===== src/rtl/adder_tree_pipe.sv =====
// adder_tree_pipe
// Pipelined signed adder tree that reduces NUM_IN operands per beat to one sum,
// followed by a saturating packet accumulator with a registered result stage.
// An input capture stage plus clog2(NUM_IN) adder levels feed the accumulator,
// giving clog2(NUM_IN)+1 cycles from an accepted last beat to out_valid.
// The whole pipeline stalls as one unit whenever a pending result is not taken.

module adder_tree_pipe #(
    parameter int FEATURE_WIDTH = 16,
    parameter int NUM_IN        = 9,
    parameter int OUT_WIDTH     = 32,
    parameter int CNT_WIDTH     = 8
) (
    input  logic                            fast_clk,
    input  logic                            rst_n,
    input  logic                            in_valid,
    output logic                            in_ready,
    input  logic [NUM_IN*FEATURE_WIDTH-1:0] in_data,
    input  logic                            in_acc,
    input  logic                            in_last,
    output logic                            out_valid,
    input  logic                            out_ready,
    output logic signed [OUT_WIDTH-1:0]     out_data,
    output logic                            out_sat,
    output logic [CNT_WIDTH-1:0]            out_beats
);

    localparam int LVLS = $clog2(NUM_IN);

    // Number of live nodes at tree level k (level 0 is the captured operand row).
    function automatic int lvl_cnt(input int k);
        return (NUM_IN + (1 << k) - 1) >> k;
    endfunction

    // Start index of tree level k inside the flat node array.
    function automatic int lvl_off(input int k);
        int o;
        o = 0;
        for (int i = 0; i < k; i++) begin
            o += lvl_cnt(i);
        end
        return o;
    endfunction

    localparam int NODES = lvl_off(LVLS + 1);
    localparam int TAIL  = lvl_off(LVLS);

    localparam logic signed [OUT_WIDTH-1:0] ACC_MAX = {1'b0, {(OUT_WIDTH-1){1'b1}}};
    localparam logic signed [OUT_WIDTH-1:0] ACC_MIN = {1'b1, {(OUT_WIDTH-1){1'b0}}};
    localparam logic [CNT_WIDTH-1:0]        CNT_ONE = CNT_WIDTH'(1);

    // Widen one operand to the tree width; OUT_WIDTH covers all growth, so the
    // tree itself can never overflow.
    function automatic logic signed [OUT_WIDTH-1:0] sext(input logic [FEATURE_WIDTH-1:0] v);
        return {{(OUT_WIDTH-FEATURE_WIDTH){v[FEATURE_WIDTH-1]}}, v};
    endfunction

    // Signed add clamped to the OUT_WIDTH range; MSB of the result flags a clamp.
    function automatic logic [OUT_WIDTH:0] sat_add(input logic signed [OUT_WIDTH-1:0] a,
                                                   input logic signed [OUT_WIDTH-1:0] b);
        logic [OUT_WIDTH:0] s;
        s = {a[OUT_WIDTH-1], a} + {b[OUT_WIDTH-1], b};
        if (s[OUT_WIDTH] != s[OUT_WIDTH-1]) begin
            return {1'b1, (s[OUT_WIDTH] ? ACC_MIN : ACC_MAX)};
        end
        return {1'b0, s[OUT_WIDTH-1:0]};
    endfunction

    // Tree node storage, all levels packed back to back; the last node is the tail sum.
    logic signed [OUT_WIDTH-1:0] r_node [NODES];
    logic signed [OUT_WIDTH-1:0] w_node [NODES];

    // Tags travelling with the tree data; bit k belongs to tree level k.
    logic [LVLS:0] r_vld;
    logic [LVLS:0] r_acc;
    logic [LVLS:0] r_last;

    // Accumulator state for the packet currently being summed.
    logic signed [OUT_WIDTH-1:0] r_accum;
    logic                        r_sat;
    logic [CNT_WIDTH-1:0]        r_cnt;
    logic                        r_in_pkt;

    // Registered result presented downstream.
    logic signed [OUT_WIDTH-1:0] r_out_data;
    logic                        r_out_sat;
    logic [CNT_WIDTH-1:0]        r_out_beats;
    logic                        r_out_valid;

    logic                        w_adv;
    logic                        w_fire;
    logic                        w_start;
    logic                        w_clamp;
    logic                        w_sat_nxt;
    logic signed [OUT_WIDTH-1:0] w_base;
    logic signed [OUT_WIDTH-1:0] w_sum;
    logic [CNT_WIDTH-1:0]        w_cnt_nxt;

    // Everything moves only when no result is stuck waiting downstream.
    assign w_adv    = !r_out_valid || out_ready;
    assign in_ready = rst_n && w_adv;
    assign w_fire   = w_adv && r_vld[LVLS];

    assign out_valid = r_out_valid;
    assign out_data  = r_out_data;
    assign out_sat   = r_out_sat;
    assign out_beats = r_out_beats;

    // Next value of every tree node: capture operands, then pairwise sums with
    // an odd leftover forwarded unchanged to the next level.
    always_comb begin
        w_node = r_node;
        for (int i = 0; i < NUM_IN; i++) begin
            w_node[i] = sext(in_data[i*FEATURE_WIDTH +: FEATURE_WIDTH]);
        end
        for (int k = 1; k <= LVLS; k++) begin
            for (int j = 0; j < lvl_cnt(k); j++) begin
                if (2*j + 1 < lvl_cnt(k-1)) begin
                    w_node[lvl_off(k) + j] = r_node[lvl_off(k-1) + 2*j]
                                           + r_node[lvl_off(k-1) + 2*j + 1];
                end else begin
                    w_node[lvl_off(k) + j] = r_node[lvl_off(k-1) + 2*j];
                end
            end
        end
    end

    // Tree data registers, frozen while the output is back-pressured.
    always_ff @(posedge fast_clk or negedge rst_n) begin
        if (!rst_n) begin
            for (int n = 0; n < NODES; n++) begin
                r_node[n] <= '0;
            end
        end else if (w_adv) begin
            r_node <= w_node;
        end
    end

    // Valid/acc/last tags shift in lockstep with the tree data.
    always_ff @(posedge fast_clk or negedge rst_n) begin
        if (!rst_n) begin
            r_vld  <= '0;
            r_acc  <= '0;
            r_last <= '0;
        end else if (w_adv) begin
            r_vld  <= {r_vld[LVLS-1:0],  in_valid};
            r_acc  <= {r_acc[LVLS-1:0],  in_acc};
            r_last <= {r_last[LVLS-1:0], in_last};
        end
    end

    // Accumulator next state; a beat opens a new packet when its acc tag is 0
    // or when no packet is open (after reset or after a last beat).
    always_comb begin
        w_start   = !r_acc[LVLS] || !r_in_pkt;
        w_base    = w_start ? '0 : r_accum;
        {w_clamp, w_sum} = sat_add(w_base, r_node[TAIL]);
        w_sat_nxt = (!w_start && r_sat) || w_clamp;
        if (w_start) begin
            w_cnt_nxt = CNT_ONE;
        end else if (&r_cnt) begin
            w_cnt_nxt = r_cnt;
        end else begin
            w_cnt_nxt = r_cnt + CNT_ONE;
        end
    end

    // Accumulator, sticky clamp flag and beat counter update on each tail beat.
    always_ff @(posedge fast_clk or negedge rst_n) begin
        if (!rst_n) begin
            r_accum  <= '0;
            r_sat    <= 1'b0;
            r_cnt    <= '0;
            r_in_pkt <= 1'b0;
        end else if (w_fire) begin
            r_accum  <= w_sum;
            r_sat    <= w_sat_nxt;
            r_cnt    <= w_cnt_nxt;
            r_in_pkt <= !r_last[LVLS];
        end
    end

    // Result register: loads on a last tail beat, otherwise drops valid once taken.
    always_ff @(posedge fast_clk or negedge rst_n) begin
        if (!rst_n) begin
            r_out_data  <= '0;
            r_out_sat   <= 1'b0;
            r_out_beats <= '0;
            r_out_valid <= 1'b0;
        end else if (w_fire && r_last[LVLS]) begin
            r_out_data  <= w_sum;
            r_out_sat   <= w_sat_nxt;
            r_out_beats <= w_cnt_nxt;
            r_out_valid <= 1'b1;
        end else if (out_ready) begin
            r_out_valid <= 1'b0;
        end
    end

endmodule


===== config.mk =====
export PLATFORM = asap7
export DESIGN_NAME = adder_tree_pipe
export DESIGN_NICKNAME = d
export VERILOG_FILES = /design/src/rtl/adder_tree_pipe.sv
export SDC_FILE = /design/constraint.sdc
export NUM_CORES = 1
export LEC_CHECK = 0
export BUFFER_PORTS_ARGS = -buffer_cell BUFx2_ASAP7_75t_R
export CAP_MARGIN = 10
export CELL_PAD_IN_SITES_DETAIL_PLACEMENT = 0
export CELL_PAD_IN_SITES_GLOBAL_PLACEMENT = 2
export CORE_AREA = 2 2 36.1 36.3
export CORNER = BC
export CTS_BUF_LIST = BUFx16f_ASAP7_75t_R
export DETAILED_ROUTE_END_ITERATION = 10
export DIE_AREA = 0 0 38.1 38.3
export PLACE_DENSITY_LB_ADDON = 0.3
export SETUP_SLACK_MARGIN = 10.0
export SLEW_MARGIN = 20
export SYNTH_ARGS = -nofsm -noshare
export SYNTH_HDL_FRONTEND = slang
export SYNTH_SLANG_ARGS = --single-unit
export TNS_END_PERCENT = 10

===== constraint.sdc =====
# times in ps, capacitances in fF
create_clock -name fast_clk -period 450 [get_ports fast_clk]
set_clock_uncertainty 10 [all_clocks]
set_input_delay 90 -clock fast_clk [delete_from_list [all_inputs] [get_ports fast_clk]]
set_output_delay 90 -clock fast_clk [all_outputs]
set_load 1 [all_outputs]

===== asap7_excerpts/config.mk =====
# From asap7/config.mk (excerpt)
# The design's config.mk overrides what is set with ?=.
export DONT_USE_CELLS          = *x1p*_ASAP7* *xp*_ASAP7*
export DONT_USE_CELLS          += SDF* ICG*
export IO_PLACER_H             ?= M4
export IO_PLACER_V             ?= M5
export MIN_ROUTING_LAYER       ?= M2
export MIN_CLK_ROUTING_LAYER   ?= M4
export MAX_ROUTING_LAYER       ?= M7

===== asap7_excerpts/tech.lef =====
# From asap7/lef/asap7_tech_1x_201209.lef (excerpt)
LAYER M2
  TYPE ROUTING ;
  DIRECTION HORIZONTAL ;
  WIDTH 0.018 ;
  PITCH 0.045 0.036 ;
END M2
LAYER M3
  TYPE ROUTING ;
  DIRECTION VERTICAL ;
  PITCH 0.036 ;
  WIDTH 0.018 ;
END M3
LAYER M4
  TYPE ROUTING ;
  DIRECTION HORIZONTAL ;
  PITCH 0.048 ;
  WIDTH 0.024 ;
END M4
LAYER M5
  TYPE ROUTING ;
  DIRECTION VERTICAL ;
  PITCH 0.048 ;
  WIDTH 0.024 ;
END M5
LAYER M6
  TYPE ROUTING ;
  DIRECTION HORIZONTAL ;
  PITCH 0.064 ;
  WIDTH 0.032 ;
END M6
LAYER M7
  TYPE ROUTING ;
  DIRECTION VERTICAL ;
  PITCH 0.064 ;
  WIDTH 0.032 ;
  TYPE ROUTING ;
  DIRECTION VERTICAL ;
END M7
# From asap7/lef/asap7sc7p5t_28_R_1x_220121a.lef (excerpt)
SITE asap7sc7p5t
  CLASS CORE ;
  SIZE 0.054 BY 0.270 ;
END asap7sc7p5t

===== asap7_excerpts/setRC.tcl =====
# From asap7/setRC.tcl (excerpt)
# kohm/um and fF/um, for estimates until the routed wires are extracted.
set_layer_rc -layer M2 -resistance 4.62311E-02 -capacitance 1.84542E-01
set_layer_rc -layer M3 -resistance 3.63251E-02 -capacitance 1.53955E-01
set_layer_rc -layer M4 -resistance 2.03083E-02 -capacitance 1.89434E-01
set_layer_rc -layer M5 -resistance 1.93005E-02 -capacitance 1.71593E-01
set_layer_rc -layer M6 -resistance 1.18619E-02 -capacitance 1.76146E-01
set_layer_rc -layer M7 -resistance 1.25311E-02 -capacitance 1.47030E-01
set_wire_rc -signal -resistance 3.23151E-02 -capacitance 1.73323E-01
set_wire_rc -clock -resistance 5.13971E-02 -capacitance 1.44549E-01

===== asap7_excerpts/cells.lib =====
/* Parts of the Liberty data used for synthesis and timing (excerpt, values as in the source). It
   holds, for a selection of cell families, the type with the most instances after synthesis of run
   1. It also covers part of the worst setup path after synthesis of run 1. Delay tables are given
   for some arcs of that path, cut to the rows and columns near its slews and loads. Further tables
   are examples, with their first few index points only. All files have the units and conditions of
   the first. Everything else is left out. */
/* asap7/lib/NLDM/asap7sc7p5t_AO_RVT_FF_nldm_211120.lib.gz */
library (asap7sc7p5t_AO_RVT_FF_nldm_211120) {
  delay_model : table_lookup;
  capacitive_load_unit (1,ff);
  leakage_power_unit : "1pW";
  time_unit : "1ps";
  voltage_unit : "1V";
  nom_temperature : 0;
  nom_voltage : 0.77;
  operating_conditions (PVT_0P77V_0C) {
    process : 1;
    temperature : 0;
    voltage : 0.77;
  }
  lu_table_template (delay_template_7x7_x1) {
    variable_1 : input_net_transition;
    variable_2 : total_output_net_capacitance;
  }
  cell (AO211x2_ASAP7_75t_R) {
    area : 0.23328;
    pin (Y) {
      direction : output;
      function : "(A1 * A2) + (B) + (C)";
      max_capacitance : 92.16;
      timing () {
        related_pin : "A2";
        timing_sense : positive_unate;
        timing_type : combinational;
        cell_fall (delay_template_7x7_x1) {
          index_1 ("10, 20");
          index_2 ("1.44, 2.88");
          values ( \
            "18.2362, 20.7187", \
            "19.9578, 22.4503" \
          );
        }
      }
    }
    pin (A1) {
      direction : input;
      capacitance : 0.99904;
    }
    pin (A2) {
      direction : input;
      capacitance : 0.946684;
    }
    pin (B) {
      direction : input;
      capacitance : 0.903784;
    }
    pin (C) {
      direction : input;
      capacitance : 0.944065;
    }
  }
  cell (AO21x1_ASAP7_75t_R) {
    area : 0.08748;
    leakage_power () {
      value : 82.0151;
    }
    pin (Y) {
      direction : output;
      function : "(A1 * A2) + (B)";
      max_capacitance : 46.08;
    }
    pin (A1) {
      direction : input;
      capacitance : 0.620008;
    }
    pin (A2) {
      direction : input;
      capacitance : 0.634173;
    }
    pin (B) {
      direction : input;
      capacitance : 0.634463;
    }
  }
}
/* asap7/lib/NLDM/asap7sc7p5t_OA_RVT_FF_nldm_211120.lib.gz */
library (asap7sc7p5t_OA_RVT_FF_nldm_211120) {
  cell (OA21x2_ASAP7_75t_R) {
    area : 0.10206;
    leakage_power () {
      value : 118.393;
    }
    pin (Y) {
      direction : output;
      function : "(A1 * B) + (A2 * B)";
      max_capacitance : 92.16;
    }
    pin (A1) {
      direction : input;
      capacitance : 0.618357;
    }
    pin (A2) {
      direction : input;
      capacitance : 0.64849;
    }
    pin (B) {
      direction : input;
      capacitance : 0.636321;
    }
  }
}
/* asap7/lib/NLDM/asap7sc7p5t_SIMPLE_RVT_FF_nldm_211120.lib.gz */
library (asap7sc7p5t_SIMPLE_RVT_FF_nldm_250407) {
  lu_table_template (delay_template_7x7) {
    variable_1 : input_net_transition;
    variable_2 : total_output_net_capacitance;
  }
  cell (AND2x2_ASAP7_75t_R) {
    area : 0.08748;
    pin (Y) {
      direction : output;
      function : "(A * B)";
      max_capacitance : 92.16;
      timing () {
        related_pin : "B";
        timing_sense : positive_unate;
        timing_type : combinational;
        cell_fall (delay_template_7x7) {
          index_1 ("20, 40, 80, 160");
          index_2 ("1.44, 2.88, 5.76, 11.52");
          values ( \
            "18.7696, 20.9977, 24.8384, 31.8057", \
            "23.5796, 25.9486, 29.8863, 36.932", \
            "30.38, 32.9329, 37.0757, 44.2087", \
            "40.1348, 43.0062, 47.404, 54.7516" \
          );
        }
      }
    }
    pin (A) {
      direction : input;
      capacitance : 0.565527;
    }
    pin (B) {
      direction : input;
      capacitance : 0.577011;
    }
  }
  cell (NOR2x1_ASAP7_75t_R) {
    area : 0.08748;
    cell_leakage_power : 45.8729;
    leakage_power () {
      value : 45.8729;
    }
    pin (Y) {
      direction : output;
      function : "(!A * !B)";
      max_capacitance : 46.08;
    }
    pin (A) {
      direction : input;
      capacitance : 1.08944;
    }
    pin (B) {
      direction : input;
      capacitance : 1.10419;
    }
  }
  cell (OR4x1_ASAP7_75t_R) {
    area : 0.10206;
    pin (Y) {
      direction : output;
      function : "(A) + (B) + (C) + (D)";
      max_capacitance : 46.08;
      timing () {
        related_pin : "C";
        timing_sense : positive_unate;
        timing_type : combinational;
        cell_fall (delay_template_7x7) {
          index_1 ("10, 20");
          index_2 ("1.44, 2.88");
          values ( \
            "28.7735, 33.4832", \
            "30.5369, 35.2469" \
          );
        }
      }
    }
    pin (A) {
      direction : input;
      capacitance : 0.65693;
    }
    pin (B) {
      direction : input;
      capacitance : 0.613645;
    }
    pin (C) {
      direction : input;
      capacitance : 0.612334;
    }
    pin (D) {
      direction : input;
      capacitance : 0.630443;
    }
  }
  cell (XNOR2x2_ASAP7_75t_R) {
    area : 0.16038;
    cell_leakage_power : 154.365;
    leakage_power () {
      value : 154.365;
    }
    pin (Y) {
      direction : output;
      function : "(A * B) + (!A * !B)";
      max_capacitance : 92.16;
    }
    pin (A) {
      direction : input;
      capacitance : 1.08224;
    }
    pin (B) {
      direction : input;
      capacitance : 1.01434;
    }
  }
}
/* asap7/lib/NLDM/asap7sc7p5t_SEQ_RVT_FF_nldm_220123.lib */
library (asap7sc7p5t_SEQ_RVT_FF_nldm_220123) {
  lu_table_template (delay_template_7x7) {
    variable_1 : input_net_transition;
    variable_2 : total_output_net_capacitance;
  }
  power_lut_template (passive_power_template_7x1) {
    variable_1 : input_transition_time;
  }
  cell (DFFASRHQNx1_ASAP7_75t_R) {
    area : 0.37908;
    leakage_power () {
      value : 190.671;
    }
    pin (QN) {
      direction : output;
      function : "IQN";
      max_capacitance : 46.08;
      timing () {
        related_pin : "CLK";
        timing_sense : non_unate;
        timing_type : rising_edge;
        cell_fall (delay_template_7x7) {
          index_1 ("5, 10, 20");
          index_2 ("1.44, 2.88");
          values ( \
            "40.4407, 46.7566", \
            "41.9779, 48.2945", \
            "44.7739, 51.0991" \
          );
        }
      }
    }
    pin (CLK) {
      direction : input;
      capacitance : 0.503152;
      internal_power () {
        when : "(!D * !RESETN * !SETN * !QN)";
        rise_power (passive_power_template_7x1) {
          index_1 ("5, 10");
          values ( \
            "0.3345, 0.32966" \
          );
        }
      }
    }
    pin (D) {
      direction : input;
      capacitance : 0.623429;
    }
    pin (RESETN) {
      direction : input;
      capacitance : 0.802909;
    }
    pin (SETN) {
      direction : input;
      capacitance : 1.16446;
    }
    ff (IQN,IQNN) {
      clear : "!SETN";
      clocked_on : "CLK";
      next_state : "!D";
      preset : "!RESETN";
    }
  }
}

# == Yosys cells after proc, flatten, opt, wreduce, memory -nomap -nowiden ==
# Index checks and enable logic that the tools add are counted.
# totals
elab_cells,65
register_bits,547
input_bits,150
# op_classes
muxes,9
eq_ne,1
reduce_logical,14
addsub,10
# ops
op,count
adder 32 bit,3
adder 16 x 16 -> 17 bit,4
2-to-1 mux 33 bit,2
2-to-1 mux 32 bit,2
adder 32 x 32 -> 33 bit,1
adder 32 x 16 -> 32 bit,1
2-to-1 mux 8 bit,2
"adder 8 x 1 -> 8 bit, second input constant",1
AND reduction 8 bit,1
zero test 1 bit,5
logical AND 1 bit,4
logical OR 1 bit,3
2-to-1 mux 1 bit,3
nonzero test 2 bit,1
!= test 1 bit,1

# == Longest topological paths before layout ==
# Gate-level depths: netlist of run 1.
# depth
depth_word,8
depth_mapped,18

# == Worst setup path before layout of run 1 ==
# OpenSTA, ideal clock, no wires.
# synth_path
kind,register to register
from,register r_acc[4]
to,"register r_out_data[2], in the netlist out_data[2]"
arrival_time_ps,461.3
required_time_ps,425.3
stages_incl_launch_ff,17
synth_period_minus_slack_ps,486.0
path_slack_ps,-36.0
path_cell_list,DFFASRHQNx1 > BUFx4f > OR5x1 > AO221x1 > AO211x2 > AO32x1 > OA22x2 > OR4x1 > NAND2x1 > AO21x1 > AO21x1 > FAx1 > AND2x2 > BUFx2 > AO21x1 > NAND2x1 > OA21x2
# synth_via
elab_chain_cells,7
word_cells_on_any_way,9
classes_between,add/sub: 1; eq/ne: 1; mux: 5; reduce/logical: 2
# synth_rtl
element,line_no,text
start: declaration,75,logic [LVLS:0] r_acc;
start signal: assignment,147,"r_acc <= {r_acc[LVLS-1:0], in_acc};"
zero test 1 bit (*),155,w_start = !r_acc[LVLS] || !r_in_pkt;
logical OR 1 bit (*),155,
2-to-1 mux 32 bit (*),156,w_base = w_start ? '0 : r_accum;
adder 32 x 32 -> 33 bit (*),62,"s = {a[OUT_WIDTH-1], a} + {b[OUT_WIDTH-1], b};"
2-to-1 mux 32 bit / != test 1 bit (equally long branches),"64, 63",
2-to-1 mux 33 bit / 2-to-1 mux 1 bit (equally long branches),63,if (s[OUT_WIDTH] != s[OUT_WIDTH-1]) begin
2-to-1 mux 33 bit (*),66,"return {1'b0, s[OUT_WIDTH-1:0]};"
end signal: assignment,191,r_out_data <= w_sum;
end: declaration,85,logic signed [OUT_WIDTH-1:0] r_out_data;
# Mark *: on every way between the ends. The rest lies on a longest branch, timed or not. The select of a mux whose other input is x is not followed.
# A chain may end at the register's enable or synchronous reset.

# == Final worst setup path of run 1 ==
# layout_path
from,register r_in_pkt
to,"register r_out_data[2], in the netlist out_data[2]"
# layout_via
elab_chain_cells,7
word_cells_on_any_way,9
classes_between,add/sub: 1; eq/ne: 1; mux: 5; reduce/logical: 2
# layout_rtl
element,line_no,text
start: declaration,82,logic r_in_pkt;
start signal: assignment,179,r_in_pkt <= !r_last[LVLS];
zero test 1 bit (*),155,
logical OR 1 bit (*),155,
2-to-1 mux 32 bit (*),156,
adder 32 x 32 -> 33 bit (*),62,
2-to-1 mux 32 bit / != test 1 bit (equally long branches),"64, 63",
2-to-1 mux 33 bit / 2-to-1 mux 1 bit (equally long branches),63,
2-to-1 mux 33 bit (*),66,
# Marks and branches as above.

# == The excerpt's cells in the synthesized netlist of run 1 ==
# synth_cell_usage
cell_type,count,total_area_um2
DFFASRHQNx1,458,173.619
AO21x1,351,30.705
NOR2x1,251,21.957
XNOR2x2,215,34.482
OA21x2,212,21.637
AND2x2,170,14.872
OR4x1,51,5.205
AO211x2,9,2.100
other types (35),1387,144.021
all cells,3104,448.597

# == Cell delays on the worst setup path before layout of run 1 ==
# OpenSTA, ideal clock, no wires.
# synth_launch
kind,register to register
launch_clock_arrival_ps,0.0
# synth_arcs
cell_type,arc,edges,in_slew_ps,fanout,load_fF,arc_delay_ps
DFFASRHQNx1,CLK->QN,rise->fall,0.0,3,2.80,44.9
BUFx4f,A->Y,fall->fall,26.4,10,6.29,21.6
OR5x1,B->Y,fall->fall,11.7,1,0.57,28.3
AO221x1,B1->Y,fall->fall,10.7,2,2.03,24.6
AO211x2,A2->Y,fall->fall,15.2,2,1.53,19.3
AO32x1,B1->Y,fall->fall,8.0,3,2.62,27.0
OA22x2,B1->Y,fall->fall,17.6,3,2.31,23.3
OR4x1,C->Y,fall->fall,10.9,3,2.29,31.7
NAND2x1,B->Y,fall->rise,17.8,2,1.24,11.5
AO21x1,A1->Y,rise->rise,13.3,5,4.03,23.1
AO21x1,A1->Y,rise->rise,26.7,1,1.65,18.2
FAx1,CI->SN,rise->fall,13.4,6,5.09,83.4
AND2x2,B->Y,fall->fall,75.2,5,3.55,33.1
BUFx2,A->Y,fall->fall,14.4,10,6.03,22.7
AO21x1,B->Y,fall->fall,18.0,2,2.14,21.8
NAND2x1,A->Y,fall->rise,13.9,1,0.64,10.3
OA21x2,B->Y,rise->rise,14.3,1,0.62,16.5
# synth_path_end
arrival_time_ps,461.3
required_time_ps,425.3
path_slack_ps,-36.0

==> flow_metrics.py, run 1 <==
metrics = {
    "outcome": {
        "outcome": "finished clean",
    },
    "synth": {
        "syn-mean-instance-area_sq_um": 0.145,
        "synthDominantAreaCellType": "DFFASRHQNx1_ASAP7_75t_R",
        "yosysTopAreaCellShare_pct": 38.7,
        "yosysUniqueCellTypes": 43,
        "syn_area_sq_um": 449,
        "ys_flop_type": "DFFASRHQNx1_ASAP7_75t_R",
        "synth_warnings": 1,
        "async_reset_ff_share_pct": 100,
        "synth_seq_cells": 458,
        "yosys-top-cells-area": "DFFASRHQNx1_ASAP7_75t_R, XNOR2x2_ASAP7_75t_R, AO21x1_ASAP7_75t_R, NOR2x1_ASAP7_75t_R, OA21x2_ASAP7_75t_R",
        "synth.yosys.seq_area_share_pct": 38.7,
        "synthesis.instances": 3104,
    },
    "detailed_routing": {
        "drt_iter0_markers": 693,
        "drc_errors": 0,
        "routed-via-count": 28700,
        "vias_per_cell": 7.14,
        "route.detailed.wl_per_inst_microns": 2.26,
        "firstDrtPassIters": 5,
        "postRouteAntennaNets": 0,
        "totalWireLength_mm": 9.07,
    },
    "placed_design": {
        "io_buffers": 192,
        "place_congestion": 0.554,
        "dp_worst_setup_slack_ps": 12.3,
        "dp_hpwl_mm": 6.65,
    },
    "sta": {
        "number_of_pins_with_negative_max_slew_slack_in_the_final_report": 0,
        "period_share_pct": 96.8,
        "relSlewSlack_pct": 3.62,
        "final_hold_viol_count": 0,
        "tightestPinTransition_ps": 308,
        "rsz0062_at_grt": "true",
        "setup_viol_count_final": 0,
        "timing.final.crit_period_ps": 436,
        "setup_slack_ps": 14.3,
        "maxClockFrequency_ghz": 2.30,
    },
    "power_and_ir_drop": {
        "clkPwrFrac_pct": 8.6,
        "power.density_cell_area_nw_per_um2": 27700,
        "p_seq_share_pct": 26.1,
        "internal_power_mw": 8.53,
        "power.share.switching_pct": 38.4,
        "comb_power_share_pct": 65.3,
        "power_leakage_nw": 277,
        "net-switching-power_mw": 5.32,
        "ir_drop_worst_vdd_v": 0.00761,
    },
    "layout": {
        "layout.core_utilization_pct": 43.3,
        "number_of_nets_in_the_final_layout": 3859,
        "flow.area_growth_from_synthesis_pct": 11.6,
        "diodes": 0,
        "share_of_layout_cells_above_drive_strength_1_pct": 37.9,
    },
    "setup_path": {
        "worst_setup_path_end_kind": "flip-flop",
        "r2r_end": "out_data[2]$_DFFE_PN0P_",
        "timing.reg2reg.worst_path_depth": 17,
        "critPathRequiredTime_ps": 491,
        "reg2reg_setup_slack_ps": 14,
        "cp-startpoint": "r_in_pkt$_DFFE_PN0P_",
        "worstPathArrival_ps": 476,
        "critical_path.reg2reg.startpoint": "r_in_pkt$_DFFE_PN0P_",
        "path_class": "flip-flop to flip-flop",
        "worstPathMaxFanout": 7,
        "start_kind": "flip-flop",
    },
    "hold_path": {
        "timing.hold.worst_path_depth": 2,
        "min_from": "in_data[12]",
        "timing.hold.worst_endpoint": "r_node[620]$_DFFE_PN0P_",
        "hold_class": "input port to flip-flop",
    },
    "global_routing": {
        "global_route.overflow_total": 0,
        "largest_net_degree_at_the_start_of_global_routing": 231,
        "grt_pass1_wl_mm": 14.2,
        "grt_pass1_vias": 26000,
        "global_route.usage.total_pct": 7.29,
    },
    "floorplan": {
        "die_w_microns": 38.1,
        "core_area_sq_um": 1160,
        "placementRows": 126,
        "die_height_microns": 38.3,
        "design.portCount": 193,
        "initial_utilization_pct": 38.8,
        "fp.dieArea_sq_um": 1460,
    },
    "clocking": {
        "cts.clk_slew.worst_paths_ps": 19,
        "clk_root_buffer_cell": "BUFx16f_ASAP7_75t_R",
        "cts_tree": "done",
        "cts_buffers": 28,
        "clockBufferDepth": 3,
        "cts_num_sinks": 458,
        "worstSkewPairLatency_ps": 75,
        "deepest_level_of_the_cts_h_tree": 1,
    },
    "job": {
        "max_cap_violations": 0,
    },
}
## registers in the layout, indices dropped and copies added (netlist names)
signal     flops
r_sat          1
r_node       359
out_sat        1
r_cnt          8
r_last         5
r_in_pkt       1
r_acc          5
r_accum       32
r_vld          5
out_valid      1
out_beats      8
out_data      32
## worst max path at each step
stage	end	slack, ps	cells after the start
after floorplan	out_data[2]$_DFFE_PN0P_	-25	16
after global placement	r_accum[16]$_DFFE_PN0P_	16	18
after detailed placement	r_accum[16]$_DFFE_PN0P_	12	18
after CTS	r_accum[16]$_DFFE_PN0P_	15	18
after global routing	r_accum[16]$_DFFE_PN0P_	-4	18
final	out_data[2]$_DFFE_PN0P_	14	17
## power by group through the flow
stage	Combinational [mW]	Sequential, mW	Clock [mW]
detailed placement	8.94	3.66	0
global placement	8.91	3.67	0
global route	9.45	3.69	1.27
finish	9.04	3.61	1.19
CTS	8.95	3.63	1.22
floorplan	8.19	3.34	0
## per-stage QoR
step                TNS [ps]  hold slack (ps)  cells  area [sq um]  power [mW]
global placement           0             28.3   3954           486        12.6
detailed placement         0             28.5   3954           486        12.6
floorplan               -964             26.9   3561           469        11.5
CTS                        0             1.43   4004           498        13.8
finish                     0             15.5   4018           501        13.8
global route           -25.1             9.58   4018           501        14.4
## cells in the final DEF (no fill, tap or decap), types with 114 or more instances in the layout
cell type	count
DFFASRHQNx1_ASAP7_75t_R	458
BUFx2_ASAP7_75t_R	191
OR3x1_ASAP7_75t_R	114
MAJx2_ASAP7_75t_R	118
AND2x2_ASAP7_75t_R	168
XNOR2x2_ASAP7_75t_R	215
AO21x1_ASAP7_75t_R	350
XOR2x2_ASAP7_75t_R	120
NOR2x1_ASAP7_75t_R	248
OA21x2_ASAP7_75t_R	212
NAND2x1_ASAP7_75t_R	172
INVx1_ASAP7_75t_R	159
TIEHIx1_ASAP7_75t_R	458
## final cells by class
| type | count | area (sq um) |
|---|---|---|
| Clock buffer | 28 | 8.98 |
| Clock inverter | 21 | 2.33 |
| Fill cell | 5891 | 657 |
| Inverter | 153 | 6.69 |
| Multi-Input combinational cell | 2290 | 254 |
| Sequential cell | 458 | 174 |
| Tap cell | 316 | 9.21 |
| Tie cell | 458 | 20.0 |
| Timing Repair Buffer | 294 | 25.8 |
## metal layers
layer | up-vias | GRT usage, % | wire [microns]
M7 | - | 0 | 0
M6 | 0 | 0 | 0
M5 | 2 | 1.19 | 231
M2 | 16500 | 18.0 | 3890
M3 | 897 | 14.6 | 4390
M4 | 139 | 1.72 | 550
M1 | 11200 | - | -
## cells by family after synthesis
kind of cell	after synthesis	share of synthesized area, %
AO/OA/AOI/OAI	865	21.0
XOR/XNOR	338	12.1
adder cells (fa/ha/maj)	144	4.63
buffers and inverters	355	4.79
flip-flops	458	38.7
other	1	0.00975
AND/OR/NAND/NOR	943	18.8
## Yosys cell counts, drive strengths merged, types with 51 or more instances
master and instances:
DFFASRHQN 458, AO21 351, NOR2 251, XNOR2 218, OA21 212, BUF 202
NAND2 174, AND2 170, INV 153, XOR2 120, MAJ 118, OR2 115
OR3 114, AOI21 91, OR4 51
## worst max-delay path: stages, from the launching register on
cell	delay [ps]
DFFASRHQNx1_ASAP7_75t_R	46
BUFx6f_ASAP7_75t_R	19
OR5x1_ASAP7_75t_R	28
AO221x1_ASAP7_75t_R	25
AO211x2_ASAP7_75t_R	19
AO32x1_ASAP7_75t_R	25
OA22x2_ASAP7_75t_R	23
OR4x1_ASAP7_75t_R	33
NAND2x1_ASAP7_75t_R	17
AO21x2_ASAP7_75t_R	20
AO21x1_ASAP7_75t_R	18
FAx1_ASAP7_75t_R	30
BUFx3_ASAP7_75t_R	21
OR2x6_ASAP7_75t_R	22
BUFx12f_ASAP7_75t_R	14
AO21x1_ASAP7_75t_R	20
NAND2x1_ASAP7_75t_R	9
OA21x2_ASAP7_75t_R	17
## what timing repair did
| action | 4_1_cts | 5_1_grt |
|---|---|---|
| hold buffers | 0 | 0 |
| pin swaps | 1 | 28 |
| gates cloned | 0 | 2 |
| endpoints found under the setup margin | 1 | 60 |
| setup buffers | 1 | 8 |
| gates resized for setup | 0 | 16 |
(Power assumes the default switching activity.)
==> run 2, diff against run 1 <==
- REMOVE_ABC_BUFFERS: default -> 1
==> run 2 against run 1 <==
Net effect:
- sequential share of layout area is 0.28 points higher
- count of clock-buffer cells in the layout down 1
- clock power about the same
- register-to-register slack is essentially flat
- cell count fell by 0.37%
==> flow_metrics.py, run 2 (synthesis gave the netlist of run 1 again) <==
metrics = {
    "placed_design": {
        "dp_worst_setup_slack_ps": 12.8,
        "dpl_cell_area_sq_um": 486,
        "place_congestion": 0.556,
        "dp_hpwl_mm": 6.71,
        "io_buffers": 192,
    },
    "detailed_routing": {
        "route.detailed.wl_per_inst_microns": 2.28,
        "m4RoutedLength_microns": 537,
        "m2Wirelength_mm": 3.84,
        "dr_top_layer": "M5",
        "drc_errors": 0,
        "routed-via-count": 28700,
        "totalWireLength_mm": 9.12,
        "firstDrtPassIters": 4,
        "drt_iter0_markers": 688,
        "m3WireLength_mm": 4.49,
        "vias_per_cell": 7.16,
        "postRouteAntennaNets": 0,
    },
    "power_and_ir_drop": {
        "report.power.total_mw": 13.6,
        "power_leakage_nw": 273,
        "power.density_cell_area_nw_per_um2": 27400,
        "ir_drop_worst_vdd_v": 0.00705,
    },
    "clocking": {
        "cts-hold-fix-buffers": 0,
        "clockBufferDepth": 3,
        "clk_root_buffer_cell": "BUFx16f_ASAP7_75t_R",
        "cts.clk_slew.worst_paths_ps": 13,
        "worstSkewPairLatency_ps": 70,
        "cts_num_sinks": 458,
        "cts_tree": "done",
        "deepest_level_of_the_cts_h_tree": 1,
        "cts_buffers": 27,
    },
    "sta": {
        "number_of_pins_with_negative_max_slew_slack_in_the_final_report": 0,
        "setup_tns_ps": 0,
        "maxClockFrequency_ghz": 2.30,
        "timing.final.crit_period_ps": 435,
        "tightestPinTransition_ps": 214,
        "relSlewSlack_pct": 33.0,
        "period_share_pct": 96.6,
        "final_hold_viol_count": 0,
        "setup_slack_ps": 15.2,
        "setup_viol_count_final": 0,
        "rsz0062_at_grt": "true",
    },
    "layout": {
        "commonest_cells_after_routing_fill_and_taps_aside": "DFFASRHQNx1_ASAP7_75t_R, TIEHIx1_ASAP7_75t_R, AO21x1_ASAP7_75t_R",
        "non_filler_cell_area_final_sq_um": 497,
        "largest_register_ffs": 359,
        "layout.core_utilization_pct": 42.9,
        "flow.area_growth_from_synthesis_pct": 10.7,
        "number_of_nets_in_the_final_layout": 3843,
        "fill_cells": 6034,
        "regMostFlops": "r_node",
        "diodes": 0,
        "share_of_layout_cells_above_drive_strength_1_pct": 37.6,
    },
    "global_routing": {
        "largest_net_degree_at_the_start_of_global_routing": 94,
        "global_route.overflow_total": 0,
        "grt_pass1_wl_mm": 14.3,
        "global_route.usage.total_pct": 7.36,
        "grt_pass1_vias": 25900,
    },
    "floorplan": {
        "core_area_sq_um": 1160,
        "fp.dieArea_sq_um": 1460,
        "die_w_microns": 38.1,
        "initial_utilization_pct": 38.8,
        "die_height_microns": 38.3,
        "placementRows": 126,
        "design.portCount": 193,
    },
    "job": {
        "max_cap_violations": 0,
    },
    "outcome": {
        "outcome": "finished clean",
    },
    "setup_path": {
        "worst_setup_path_end_kind": "flip-flop",
        "worstPathArrival_ps": 475,
        "start_kind": "flip-flop",
        "worstPathMaxFanout": 27,
        "critPathRequiredTime_ps": 490,
        "path_class": "flip-flop to flip-flop",
    },
    "hold_path": {
        "hold_class": "input port to async pin",
    },
}
-- run 2: final timing paths --
check | startpoint | endpoint | slack [ps] | cells after the start
hold / removal | rst_n | r_cnt[0]$_DFFE_PN0P_ | 20 | 1
min in group fast_clk | in_data[142] | r_node[366]$_DFFE_PN0P_ | 20 | 2
max in group asynchronous | rst_n | r_node[162]$_DFFE_PN0P_ | 243 | 2
hold reg to reg | r_node[365]$_DFFE_PN0P_ | r_node[205]$_DFFE_PN0P_ | 23 | 1
setup / recovery | r_in_pkt$_DFFE_PN0P_ | out_data[2]$_DFFE_PN0P_ | 15 | 18
setup reg to reg | r_in_pkt$_DFFE_PN0P_ | out_data[2]$_DFFE_PN0P_ | 15 | 18
-- run 2: stage by stage --
step	hold slack, ps	instances
2_1_floorplan	26.9	3359
3_3_place_gp	27.9	3951
3_5_place_dp	28.1	3951
4_1_cts	10.2	4001
5_1_grt	16.5	4003
6_report	20.1	4003
-- run 2: area by class of cell --
class | instances | area, sq um | share of cell area [%]
Inverter | 153 | 6.69 | 1.35
Sequential cell | 458 | 174 | 35.0
Timing Repair Buffer | 279 | 22.9 | 4.62
Tap cell | 316 | 9.21 | 1.86
Clock buffer | 27 | 8.66 | 1.74
Clock inverter | 22 | 1.79 | 0.361
Multi-Input combinational cell | 2290 | 254 | 51.1
Tie cell | 458 | 20.0 | 4.03
-- run 2: timing repair --
item                       4_1_cts  5_1_grt
pin swaps                        1        3
resized for setup                0        6
setup endpoints to repair        8       57
setup buffers                    1        2
-- run 2: power by group --
group	internal, mW	total (mW)	switching, mW
clock network	0.572	1.16	0.586
registers	2.60	3.62	1.01
logic	5.18	8.83	3.65
total	8.36	13.6	5.25
-- run 2: routing by layer --
| layer | GRT usage (%) | vias up |
|---|---|---|
| M7 | 0 | - |
| M6 | 0 | 0 |
| M5 | 1.33 | 0 |
| M4 | 1.65 | 153 |
| M3 | 15.0 | 889 |
| M2 | 17.8 | 16500 |
| M1 | - | 11100 |
-- run 2: worst max-delay path, stage by stage, from the launching register on --
cell and delay (ps):
DFFASRHQNx1_ASAP7_75t_R 43, BUFx6f_ASAP7_75t_R 18, NOR2x1_ASAP7_75t_R 13, BUFx10_ASAP7_75t_R 23, OA21x2_ASAP7_75t_R 16, OR3x1_ASAP7_75t_R 20, AO32x1_ASAP7_75t_R 26, OA22x2_ASAP7_75t_R 22
OR4x1_ASAP7_75t_R 30, NAND2x1_ASAP7_75t_R 16, AO21x1_ASAP7_75t_R 17, AO21x1_ASAP7_75t_R 17, FAx1_ASAP7_75t_R 31, BUFx3_ASAP7_75t_R 19, AND2x2_ASAP7_75t_R 21, BUFx6f_ASAP7_75t_R 18
AO21x1_ASAP7_75t_R 21, NAND2x1_ASAP7_75t_R 11, OA21x2_ASAP7_75t_R 18
==> run 3, diff against run 2 <==
- PLACE_DENSITY_LB_ADDON: 0.3 -> 0.1
==> run 3 against run 2 <==
Net effect:
- the flow now finishes with violations (max-slew violations)
- setup slack worse by 0.32 ps
- sequential power is essentially flat
- routed wire length up 3.1%
- utilization up 0.21 points
- non-clock buffer count increased by 21
- total power grew 1.1%
- flip-flop and latch count is the same
- critical path type unchanged
- critical endpoint is now out_sat$_DFFE_PN0P_
- largest cell class unchanged
==> flow_metrics.py, run 3 (synthesis gave the netlist of run 1 again) <==
metrics = {
    "floorplan": {
        "placementRows": 126,
        "initial_utilization_pct": 38.8,
        "design.portCount": 193,
        "fp.dieArea_sq_um": 1460,
        "core_area_sq_um": 1160,
        "die_w_microns": 38.1,
        "die_height_microns": 38.3,
    },
    "sta": {
        "number_of_pins_with_negative_max_slew_slack_in_the_final_report": 52,
        "relSlewSlack_pct": -16.3,
        "tightestPinTransition_ps": 372,
        "setup_viol_count_final": 0,
        "final_hold_viol_count": 0,
        "timing.final.crit_period_ps": 435,
        "setup_tns_ps": 0,
        "maxClockFrequency_ghz": 2.30,
        "setup_slack_ps": 14.8,
        "rsz0062_at_grt": "true",
        "period_share_pct": 96.7,
    },
    "placed_design": {
        "dp_worst_setup_slack_ps": 5.91,
        "place.detailed.instances": 3962,
        "place_congestion": 0.558,
        "dp_hpwl_mm": 7.03,
        "io_buffers": 192,
    },
    "detailed_routing": {
        "firstDrtPassIters": 4,
        "route.detailed.wl_per_inst_microns": 2.34,
        "routed-via-count": 29000,
        "totalWireLength_mm": 9.40,
        "postRouteAntennaNets": 0,
        "vias_per_cell": 7.20,
        "drt_iter0_markers": 724,
        "drc_errors": 0,
    },
    "power_and_ir_drop": {
        "power_leakage_nw": 275,
        "clkPwrFrac_pct": 8.4,
        "internal_power_mw": 8.43,
        "power.share.switching_pct": 38.7,
        "comb_power_share_pct": 65.3,
        "report.power.total_mw": 13.8,
        "power.density_cell_area_nw_per_um2": 27600,
        "ir_drop_worst_vdd_v": 0.00829,
        "p_seq_share_pct": 26.3,
        "net-switching-power_mw": 5.32,
    },
    "global_routing": {
        "global_route.overflow_total": 0,
        "largest_net_degree_at_the_start_of_global_routing": 107,
        "grt_pass1_wl_mm": 14.7,
        "grt_pass1_vias": 27200,
        "global_route.usage.total_pct": 7.57,
    },
    "setup_path": {
        "start_kind": "flip-flop",
        "path_class": "flip-flop to flip-flop",
        "critPathRequiredTime_ps": 490,
        "worstPathArrival_ps": 475,
        "worst_setup_path_end_kind": "flip-flop",
        "worstPathMaxFanout": 6,
        "cp-startpoint": "r_acc[4]$_DFFE_PN0P_",
        "critical_path.reg2reg.startpoint": "r_acc[4]$_DFFE_PN0P_",
    },
    "clocking": {
        "clockBufferDepth": 3,
        "cts-hold-fix-buffers": 0,
        "worstSkewPairLatency_ps": 69,
        "cts.clk_slew.worst_paths_ps": 13,
        "cts_tree": "done",
        "deepest_level_of_the_cts_h_tree": 1,
        "clk_root_buffer_cell": "BUFx16f_ASAP7_75t_R",
        "cts_buffers": 27,
        "cts_num_sinks": 458,
    },
    "layout": {
        "fin_cells": 4025,
        "layout.core_utilization_pct": 43.1,
        "number_of_nets_in_the_final_layout": 3864,
        "commonest_cells_after_routing_fill_and_taps_aside": "DFFASRHQNx1_ASAP7_75t_R, TIEHIx1_ASAP7_75t_R, AO21x1_ASAP7_75t_R",
        "flow.area_growth_from_synthesis_pct": 11.3,
        "regMostFlops": "r_node",
        "largest_register_ffs": 359,
        "share_of_layout_cells_above_drive_strength_1_pct": 38.1,
        "diodes": 0,
    },
    "outcome": {
        "failed_checks": "max-slew violations",
        "outcome": "finished, violations left",
    },
    "job": {
        "max_cap_violations": 0,
    },
    "hold_path": {
        "hold_class": "input port to async pin",
    },
}
[run 3: cell count changes in the layout (fill, tap and decap cells not counted)]
cell / previous run / this run
INVx5_ASAP7_75t_R: 1 / 2
INVx1_ASAP7_75t_R: 157 / 154
AO21x1_ASAP7_75t_R: 351 / 350
BUFx12f_ASAP7_75t_R: 0 / 1
OR2x2_ASAP7_75t_R: 114 / 113
INVx2_ASAP7_75t_R: 8 / 12
AO21x2_ASAP7_75t_R: 0 / 1
INVx3_ASAP7_75t_R: 4 / 3
BUFx6f_ASAP7_75t_R: 19 / 24
OR2x6_ASAP7_75t_R: 1 / 2
BUFx2_ASAP7_75t_R: 191 / 194
BUFx3_ASAP7_75t_R: 67 / 80
BUFx10_ASAP7_75t_R: 1 / 0
[run 3: final timing paths]
| kind | slack [ps] | cells after the start | endpoint |
|---|---|---|---|
| min in group fast_clk | 23 | 2 | r_node[576]$_DFFE_PN0P_ |
| hold / removal | 13 | 1 | out_beats[1]$_DFFE_PN0P_ |
| hold reg to reg | 24 | 1 | r_node[34]$_DFFE_PN0P_ |
| setup reg to reg | 15 | 16 | out_sat$_DFFE_PN0P_ |
| setup / recovery | 15 | 16 | out_sat$_DFFE_PN0P_ |
| max in group asynchronous | 262 | 2 | r_node[515]$_DFFE_PN0P_ |
[run 3: timing repair]
item,CTS,global route
setup buffers,0,10
endpoints found under the setup margin,8,53
pin swaps,0,5
cloned,0,3
gates resized for setup,1,7
[run 3: power by group through the flow]
stage / logic, mW / clock network (mW) / registers [mW]
after global placement: 8.85 / 0 / 3.65
after detailed placement: 8.91 / 0 / 3.66
after global routing: 9.36 / 1.24 / 3.69
final: 8.98 / 1.16 / 3.61
after CTS: 8.92 / 1.19 / 3.63
after floorplan: 8.37 / 0 / 3.61
[run 3: area by class of cell]
cell class | instances | area [sq um]
Clock buffer | 27 | 8.66
Clock inverter | 23 | 1.92
Fill cell | 5781 | 658
Inverter | 153 | 6.69
Multi-Input combinational cell | 2290 | 254
Sequential cell | 458 | 174
Tap cell | 316 | 9.21
Tie cell | 458 | 20.0
Timing Repair Buffer | 300 | 25.1
[run 3: worst max-delay path, cell delays in order (launching register included)]
cell and delay, ps:
DFFASRHQNx1_ASAP7_75t_R 46, BUFx6f_ASAP7_75t_R 19, OR5x1_ASAP7_75t_R 28, AO221x1_ASAP7_75t_R 24, AO211x2_ASAP7_75t_R 19, AO32x1_ASAP7_75t_R 24
OA22x2_ASAP7_75t_R 22, OR4x1_ASAP7_75t_R 28, NAND2x1_ASAP7_75t_R 15, AO21x1_ASAP7_75t_R 19, AO21x2_ASAP7_75t_R 18, FAx1_ASAP7_75t_R 44
BUFx3_ASAP7_75t_R 23, BUFx3_ASAP7_75t_R 16, XOR2x2_ASAP7_75t_R 21, OA211x2_ASAP7_75t_R 29, AOI21x1_ASAP7_75t_R 9
[run 3: per-stage QoR]
| stage | instance area, sq um | hold slack [ps] |
|---|---|---|
| finish | 499 | 12.7 |
| global route | 499 | 8.02 |
| CTS | 498 | 4.40 |
| detailed placement | 487 | 28.5 |
| global placement | 487 | 28.3 |
| floorplan | 454 | 26.9 |
[run 3: layer usage]
layer  vias up  part of all wire (%)  routed length (microns)  track usage, %
M3         941                    51                     4840            16.1
M5           0                   2.9                      270            1.41
M7           -                     0                        0               0
M2       16700                    41                     3820            17.7
M6           0                     0                        0               0
M1       11200                     -                        -               -
M4         161                   5.1                      475            1.43
